$ cat src/rtl/rf_wb_queue.sv
// In-order write-back queue feeding the register file write port (A3/WD3/WE).
// Define RF_WB_FWD_EN to add chk_data (youngest pending value for chk_addr).
module rf_wb_queue #(
    parameter int DEPTH = 4,
    parameter int AW    = 5,
    parameter int DW    = 32
) (
    input  logic          clk,
    input  logic          reset,
    input  logic          alu_valid,
    output logic          alu_ready,
    input  logic [AW-1:0] alu_rd,
    input  logic [DW-1:0] alu_data,
    input  logic          lsu_valid,
    output logic          lsu_ready,
    input  logic [AW-1:0] lsu_rd,
    input  logic [DW-1:0] lsu_data,
    output logic [AW-1:0] A3,
    output logic [DW-1:0] WD3,
    output logic          WE,
    input  logic [AW-1:0] chk_addr,
`ifdef RF_WB_FWD_EN
    output logic [DW-1:0] chk_data,
`endif
    output logic          chk_busy
);
    localparam int PW = $clog2(DEPTH);
    localparam int CW = PW + 1;

    logic [AW-1:0] rd_mem   [DEPTH];
    logic [DW-1:0] data_mem [DEPTH];
    logic [PW-1:0] rd_ptr;
    logic [PW-1:0] wr_ptr;
    logic [CW-1:0] count;

    logic          lsu_push;
    logic          alu_push;
    logic          pop;
    logic [PW-1:0] alu_slot;
    logic [PW-1:0] scan_idx;
    logic          busy_c;
    logic [DW-1:0] fwd_c;

    assign lsu_ready = (count < CW'(DEPTH));
    assign alu_ready = (count <= CW'(DEPTH - 2));

    // Register-0 writes handshake normally but never occupy a slot.
    assign lsu_push  = lsu_valid & lsu_ready & (lsu_rd != '0);
    assign alu_push  = alu_valid & alu_ready & (alu_rd != '0);
    assign pop       = (count != '0);
    assign alu_slot  = wr_ptr + PW'(lsu_push);

    assign WE  = pop;
    assign A3  = rd_mem[rd_ptr];
    assign WD3 = data_mem[rd_ptr];

    always_ff @(posedge clk or posedge reset) begin
        if (reset) begin
            for (int unsigned i = 0; i < DEPTH; i++) begin
                rd_mem[i]   <= '0;
                data_mem[i] <= '0;
            end
            rd_ptr <= '0;
            wr_ptr <= '0;
            count  <= '0;
        end else begin
            if (lsu_push) begin
                rd_mem[wr_ptr]   <= lsu_rd;
                data_mem[wr_ptr] <= lsu_data;
            end
            if (alu_push) begin
                rd_mem[alu_slot]   <= alu_rd;
                data_mem[alu_slot] <= alu_data;
            end
            wr_ptr <= wr_ptr + PW'(lsu_push) + PW'(alu_push);
            rd_ptr <= rd_ptr + PW'(pop);
            count  <= count + CW'(lsu_push) + CW'(alu_push) - CW'(pop);
        end
    end

    // Scan oldest to youngest so the last match is the youngest entry.
    always_comb begin
        busy_c   = 1'b0;
        fwd_c    = '0;
        scan_idx = '0;
        for (int unsigned k = 0; k < DEPTH; k++) begin
            scan_idx = rd_ptr + PW'(k);
            if ((CW'(k) < count) && (chk_addr != '0) && (rd_mem[scan_idx] == chk_addr)) begin
                busy_c = 1'b1;
                fwd_c  = data_mem[scan_idx];
            end
        end
    end

    assign chk_busy = busy_c;
`ifdef RF_WB_FWD_EN
    assign chk_data = fwd_c;
`else
    logic unused_fwd;
    assign unused_fwd = ^fwd_c;
`endif
endmodule

$ cat config.mk
export PLATFORM = ihp-sg13g2
export DESIGN_NAME = rf_wb_queue
export DESIGN_NICKNAME = d
export VERILOG_FILES = /design/src/rtl/rf_wb_queue.sv
export SDC_FILE = /design/constraint.sdc
export NUM_CORES = 1
export LEC_CHECK = 0
export ABC_AREA = 0
export BUFFER_PORTS_ARGS = -buffer_cell sg13g2_buf_4
export CAP_MARGIN = 20
export CORE_MARGIN = 20
export CORE_UTILIZATION = 45
export CTS_CLUSTER_DIAMETER = 60
export CTS_CLUSTER_SIZE = 7
export DETAILED_ROUTE_END_ITERATION = 10
export HOLD_SLACK_MARGIN = 0.03
export PLACE_DENSITY = 0.66
export SYNTH_ARGS = -nofsm -noshare
export SYNTH_HDL_FRONTEND = slang
export SYNTH_SLANG_ARGS = --single-unit
export TNS_END_PERCENT = 20
$ cat constraint.sdc
create_clock -name clk -period 5.82 [get_ports clk]
set_clock_uncertainty 0.1 [all_clocks]
set_input_delay 0.582 -clock clk [delete_from_list [all_inputs] [get_ports clk]]
set_output_delay 0.582 -clock clk [all_outputs]
set_load 0.01 [all_outputs]
==> results.py, run 1 <==
metrics = {
    "timing": {
        "worstMarginPinSlew_ns": 0.419,
        "fmax_mhz": 348,
        "relSlewSlack_pct": 83.3,
        "hold_viol": 0,
        "setup_tns_ns": 0,
        "setup_violations": 0,
        "min_period_ns": 2.87,
        "drv_fanout": 1,
        "whs_ns": 0.198,
        "slew_viol_final": 0,
        "rsz0062_at_grt": "no",
        "post-route-period-util_pct": 49.3,
    },
    "placement": {
        "hpwl_mm": 26.0,
        "portBuffers": 123,
        "gp_congestion": 0.529,
    },
    "final_layout": {
        "fin_nets": 1126,
        "n_antenna_cell": 0,
        "fillers": 1807,
        "final_common_cell": "inv_1",
        "synthToLayoutAreaGrowth_pct": 18.9,
        "drive_gt1_share_pct": 16.9,
        "mostFrequentLayoutCells": "162 x inv_1, 156 x o21ai_1, 155 x dfrbpq_1",
    },
    "critical_path": {
        "worstSetupStartpointType": "flip-flop",
        "cp.required_ns": 5.14,
        "crit_type": "flip-flop to output port",
        "rr_worst_depth": 9,
        "worstPathArrival_ns": 2.19,
        "endpoint_kind": "output port",
        "worst-path-max-fanout": 8,
    },
    "worst_hold_path": {
        "hold_path_depth": 2,
        "hold_class": "flip-flop to flip-flop",
    },
    "clocking": {
        "cts_setup_buffers": 0,
        "holdBufCountCts": 0,
        "cts_buffers": 49,
        "cts.reportedPaths.clkPinSlew_ns": 0.02,
        "h-tree-depth": 5,
        "cts_resized": 0,
        "clk_path_buf_depth": 3,
        "cts_num_sinks": 155,
        "cts_tree": "built",
        "worstSkewPairLatency_ns": 0.37,
        "cts_root_buffer": "buf_8",
    },
    "logic_synthesis": {
        "yosys-top-cells-area": "dfrbpq_1 49%, a22oi_1 11%, o21ai_1 9.2%, mux4_1 8.9%, inv_1 5.5%",
        "synthCells": 836,
        "post-synth-top-area-cell": "dfrbpq_1",
        "ys_warn_count": 1,
        "synth_area_um2": 15400,
        "synth_nets": 919,
        "yosysSeqAreaShare_pct": 49.2,
        "synth_cell_types": 26,
        "yosysTopAreaCellShare_pct": 49.2,
        "synth_area_per_cell_um2": 18.5,
        "ys_ff_latch": 155,
    },
    "routing": {
        "viasPerCell": 6.75,
        "wl_per_cell_um": 32.3,
        "drtIter0Drc": 459,
        "num_vias": 7062,
        "ant_nets": 0,
        "drc": 0,
        "drt_first_pass_iters": 4,
        "wl_mm": 33.8,
    },
    "power": {
        "power_leakage_nw": 1080,
        "peakVddDrop_v": 0.00331,
        "power-per-cell-area_nw_per_um2": 299,
    },
    "floorplanning": {
        "coreArea_um2": 33500,
        "num_rows": 48,
        "ios": 124,
        "die_h_um": 225,
        "nWellTaps": 0,
        "initial_utilization_pct": 46.1,
        "die-area_um2": 50800,
        "dieWidth_um": 225,
    },
    "grt": {
        "grt_pass1_wl_mm": 52.1,
        "grt_overflow": 0,
        "grt_max_degree": 17,
        "antenna_found_initial": 0,
        "globalRouteTotalUtil_pct": 8.79,
        "grt_pass1_vias": 7369,
    },
    "run_status": {
        "outcome": "finished, violations left",
        "violations": "max-fanout violations",
    },
    "flow_run": {
        "drv_cap": 0,
    },
}
-- stage by stage --
step | total power (W) | util (%) | worst slack, ns | instances | cell area (µm²)
2_1_floorplan | 0.00377 | - | 2.29 | 836 | 15400
3_3_place_gp | 0.00430 | 50.2 | 3.33 | 992 | 16800
3_5_place_dp | 0.00434 | 50.2 | 3.26 | 992 | 16800
4_1_cts | 0.00552 | 54.8 | 2.92 | 1046 | 18400
5_1_grt | 0.00578 | 54.8 | 2.76 | 1046 | 18400
6_report | 0.00550 | 54.8 | 2.95 | 1046 | 18400
-- state kept, by name (all words and copies together), names as in the netlist --
register  count
count         3
data_mem    128
rd_mem       20
rd_ptr        2
wr_ptr        2
-- layer usage --
metal	vias to the layer above	wire [µm]	global-route usage [%]	part of all wire, %
Metal1	3549	-	-	-
Metal2	3328	17600	21.8	52
Metal3	183	15200	14.2	45
Metal4	2	993	0.0344	2.9
Metal5	-	43	0	0.13
-- cell type report --
class	instances	area [µm²]	share of cell area, %
clock inverter	5	27.2	0.148
sequential	155	7590	41.3
inverter	157	855	4.65
clock buffer	49	1500	8.19
multi-input combinational	454	5860	31.9
timing repair buffer	226	2530	13.8
-- power breakdown --
group          internal, W  switching [W]  total, W
Clock             0.000817       0.000362   0.00118
Combinational     0.000998       0.000926   0.00192
Sequential         0.00219       0.000203   0.00239
-- path summary, 6_finish.rpt --
path | start | to | slack [ns]
min in group asynchronous | reset | data_mem[117] | 0.39
min | data_mem[57] | data_mem[57] | 0.20
min reg2reg | data_mem[57] | data_mem[57] | 0.20
max in group asynchronous | reset | rd_ptr[1] | 3.75
max | rd_ptr[0] | WD3[13] | 2.95
max reg2reg | count[2] | data_mem[86] | 3.58
-- logic make-up (layout without fill, tap and decap cells) --
logic type / Yosys count / after routing / synth area share (%)
compound gates: 314 / 314 / 20.3
xor+xnor: 27 / 27 / 2.54
buf+inv: 227 / 437 / 12.9
flops: 155 / 155 / 49.2
mux: 64 / 64 / 12.2
simple gates: 49 / 49 / 2.93
-- critical path, cell delays in order, from the launching register on --
cell and delay (ns):
dfrbpq_1 0.29, buf_1 0.21, buf_1 0.19, buf_1 0.28, buf_1 0.41, mux4_1 0.34, buf_4 0.09
-- synth_stat cells, drive strengths merged --
| master | instances |
|---|---|
| dfrbpq | 155 |
| mux4 | 36 |
| mux2 | 28 |
| nand4 | 5 |
| nand2 | 11 |
| a21oi | 6 |
| a22oi | 150 |
| nor2 | 9 |
| a21o | 1 |
| nand2b | 5 |
| or2 | 5 |
| inv | 157 |
| o21ai | 156 |
| a221oi | 1 |
| nor4 | 5 |
| nand3 | 7 |
| xor2 | 12 |
| xnor2 | 15 |
| nor3 | 2 |
| buf | 70 |
Note: power is estimated with default switching activity, not from simulation.
==> run 2, diff against run 1 <==
--- a/config.mk
+++ b/config.mk
@@ -5,7 +5,7 @@
 export SDC_FILE = /design/constraint.sdc
 export NUM_CORES = 1
 export LEC_CHECK = 0
-export ABC_AREA = 0
+export ABC_AREA = 1
 export BUFFER_PORTS_ARGS = -buffer_cell sg13g2_buf_4
 export CAP_MARGIN = 20
 export CORE_MARGIN = 20
@@ -14,7 +14,7 @@
 export CTS_CLUSTER_SIZE = 7
 export DETAILED_ROUTE_END_ITERATION = 10
 export HOLD_SLACK_MARGIN = 0.03
-export PLACE_DENSITY = 0.66
+export PLACE_DENSITY = 0.65
 export SYNTH_ARGS = -nofsm -noshare
 export SYNTH_HDL_FRONTEND = slang
 export SYNTH_SLANG_ARGS = --single-unit
==> constraint.sdc (replaced) <==
create_clock -name clk -period 2.7 [get_ports clk]
set_clock_uncertainty 0.1 [all_clocks]
set_input_delay 0.27 -clock clk [delete_from_list [all_inputs] [get_ports clk]]
set_output_delay 0.27 -clock clk [all_outputs]
set_load 0.01 [all_outputs]
==> run 2 against run 1 <==
Net effect:
- the run still ends with max-fanout violations unresolved
- sequential share of layout area decreased by 6.7 points
- global-route usage increased by 1.7 points
- total power rose by 120%
- largest power group unchanged
==> results.py, run 2 <==
metrics = {
    "logic_synthesis": {
        "synthCells": 1256,
        "synth_nets": 1339,
        "synth_cell_types": 25,
        "dominantRegCellSynth": "dfrbpq_1",
        "ys_ff_latch": 155,
        "synthSimpleGateAreaFrac_pct": 32.7,
        "ys_warn_count": 1,
        "post-synth-top-area-cell": "dfrbpq_1",
        "muxShareOfSynthArea_pct": 0,
        "synth_compound_area_share_pct": 12.5,
        "synth_comb_area_leader": "simple AND/OR/NAND/NOR gates",
        "synth_most_common_cell": "nand2_1",
        "yosys-top-cells-area": "dfrbpq_1 45%, nand2_1 17%, nand3_1 9.5%, a21oi_1 7.9%, nor2_1 4.5%",
        "synth_xor_area_share_pct": 1.46,
        "yosysTopAreaCellShare_pct": 44.8,
        "synth_commonest_cells": "405 x nand2_1, 178 x nand3_1, 155 x dfrbpq_1",
        "synth_area_per_cell_um2": 13.5,
        "yosysSeqAreaShare_pct": 44.8,
        "synth_area_um2": 16900,
    },
    "critical_path": {
        "cpLargestDelayFamily": "buffers and inverters",
        "worstPathArrival_ns": 2.16,
        "cp_common_cell": "buf_1",
        "crit_buf_inv": 7,
        "worst-path-max-fanout": 8,
        "worstSetupStartpointType": "flip-flop",
        "slowest_delay_ns": 0.27,
        "cp.required_ns": 2.33,
        "cpMaxStageDelayCell": "dfrbpq_1",
        "endpoint_kind": "output port",
        "crit_type": "flip-flop to output port",
        "cp_cell_sequence": "buf_1, buf_1, buf_1, buf_1, buf_2, buf_2, a21oi_1, a22oi_1, buf_4",
    },
    "routing": {
        "drc": 0,
        "wl_metal3_mm": 19.8,
        "wl_metal4_mm": 1.90,
        "drtIter0Drc": 427,
        "drt_first_pass_iters": 5,
        "wl_per_cell_um": 27.4,
        "wl_metal2_mm": 21.8,
        "ant_nets": 0,
        "top_layer": "Metal5",
        "num_vias": 9752,
        "viasPerCell": 6.12,
        "wl_mm": 43.6,
    },
    "clocking": {
        "cts_tree": "built",
        "worstSkewPairLatency_ns": 0.37,
        "cts_num_sinks": 155,
        "clk_path_buf_depth": 3,
        "cts_root_buffer": "buf_8",
        "cts.reportedPaths.clkPinSlew_ns": 0.03,
        "cts_buffers": 49,
        "h-tree-depth": 5,
    },
    "final_layout": {
        "fin_nets": 1673,
        "mostFrequentLayoutCells": "405 x nand2_1, 178 x nand3_1, 155 x dfrbpq_1",
        "top_register": "data_mem",
        "final_common_cell": "nand2_1",
        "fillers": 2024,
        "n_antenna_cell": 0,
        "multi_input_area_um2": 7900,
        "regArea_um2": 7590,
        "drive_gt1_share_pct": 12.1,
        "largest_register_ff_count": 128,
        "synthToLayoutAreaGrowth_pct": 29.3,
        "reg_top3": "data_mem (128), rd_mem (20), count (3)",
    },
    "timing": {
        "rsz0062_at_grt": "no",
        "drv_fanout": 1,
        "worstMarginPinSlew_ns": 0.282,
        "final.setup.worst_slack_ns": 0.174,
        "fmax_mhz": 396,
        "setup_tns_ns": 0,
        "relSlewSlack_pct": 88.7,
        "setup_violations": 0,
        "hold_viol": 0,
        "min_period_ns": 2.53,
        "slew_viol_final": 0,
        "post-route-period-util_pct": 93.5,
    },
    "run_status": {
        "outcome": "finished, violations left",
        "violations": "max-fanout violations",
    },
    "grt": {
        "grt_overflow": 0,
        "grt_max_degree": 17,
        "globalRouteTotalUtil_pct": 10.5,
        "antenna_found_initial": 0,
        "grt_pass1_wl_mm": 67.5,
        "grt_pass1_vias": 9968,
    },
    "floorplanning": {
        "num_rows": 50,
        "initial_utilization_pct": 46.3,
        "dieWidth_um": 234,
        "die_h_um": 234,
        "coreArea_um2": 36600,
        "nWellTaps": 0,
        "ios": 124,
        "die-area_um2": 54800,
    },
    "worst_hold_path": {
        "hold_class": "primary input to flip-flop",
    },
    "power": {
        "power_leakage_nw": 1070,
        "peakVddDrop_v": 0.0149,
        "power-per-cell-area_nw_per_um2": 562,
    },
    "placement": {
        "post-place-ws_ns": 0.491,
        "portBuffers": 123,
        "gp_congestion": 0.520,
        "hpwl_mm": 32.7,
    },
    "flow_run": {
        "drv_cap": 0,
    },
}
-- run 2: cell count changes after synthesis, sizes merged, moves of 6 or more --
cell | before | now
mux2 | 28 | 0
inv | 157 | 68
nand2 | 11 | 410
buf | 70 | 89
mux4 | 36 | 0
nor2b | 0 | 6
nor2 | 9 | 108
o21ai | 156 | 2
xor2 | 12 | 2
nand3 | 7 | 178
a22oi | 150 | 69
a21oi | 6 | 148
-- run 2: worst paths after layout --
check | cells past startpoint | slack [ns] | startpoint | end
max reg2reg | 9 | 0.50 | count[2] | data_mem[83]
min in group asynchronous | 2 | 0.06 | reset | data_mem[89]
max in group asynchronous | 5 | 1.62 | reset | data_mem[99]
min reg2reg | 2 | 0.19 | data_mem[124] | data_mem[124]
min | 3 | 0.05 | lsu_rd[1] | rd_mem[6]
max | 9 | 0.17 | rd_ptr[0] | WD3[22]
-- run 2: area by class of cell --
cell class / instances / share of cell area, %
clock buffers: 49 / 6.87
clock inverters: 5 / 0.124
inverters: 68 / 1.75
multi-input cells: 944 / 36.1
flip-flops and latches: 155 / 34.7
repair buffers: 372 / 20.5
-- run 2: repair_timing --
action	CTS	global route
hold buffers	99	0
setup buffers	0	0
hold endpoints to repair	142	0
endpoints found under the setup margin	0	4
resized for setup	0	2
-- run 2: power by group --
| part | internal, W | switching (W) | total, W |
|---|---|---|---|
| combinational | 0.00204 | 0.00262 | 0.00466 |
| clock | 0.00176 | 0.000820 | 0.00258 |
| sequential | 0.00466 | 0.000412 | 0.00507 |
| total | 0.00847 | 0.00385 | 0.0123 |
-- run 2: layer usage --
| metal | up-vias | global-route usage, % |
|---|---|---|
| Metal5 | - | 0 |
| Metal1 | 4952 | - |
| Metal2 | 4482 | 25.7 |
| Metal3 | 308 | 17.2 |
| Metal4 | 10 | 0.0320 |
-- run 2: metrics by stage --
step           util, %  hold WS, ns  instances  cell area [µm²]  power, W
2_1_floorplan        -        0.170       1256            16900   0.00779
3_3_place_gp      51.3        0.182       1440            18800   0.00933
3_5_place_dp      51.3        0.183       1440            18800   0.00940
4_1_cts           59.9       0.0330       1593            21900    0.0123
5_1_grt           59.9       0.0305       1593            21900    0.0130
6_report          59.9       0.0507       1593            21900    0.0123
-- run 2: logic make-up (layout without fill, tap and decap cells) --
logic type / count (synthesis) / count (layout)
xor+xnor: 17 / 17
simple gates: 708 / 708
compound gates: 219 / 219
buf+inv: 157 / 494
flops: 155 / 155
-- run 2: worst reg2reg max path, delay by kind of cell, from the launching register on --
kind          cells  stage delay [ns]
buf+inv           4             1.06
simple gates      5             0.73
flops             1             0.20
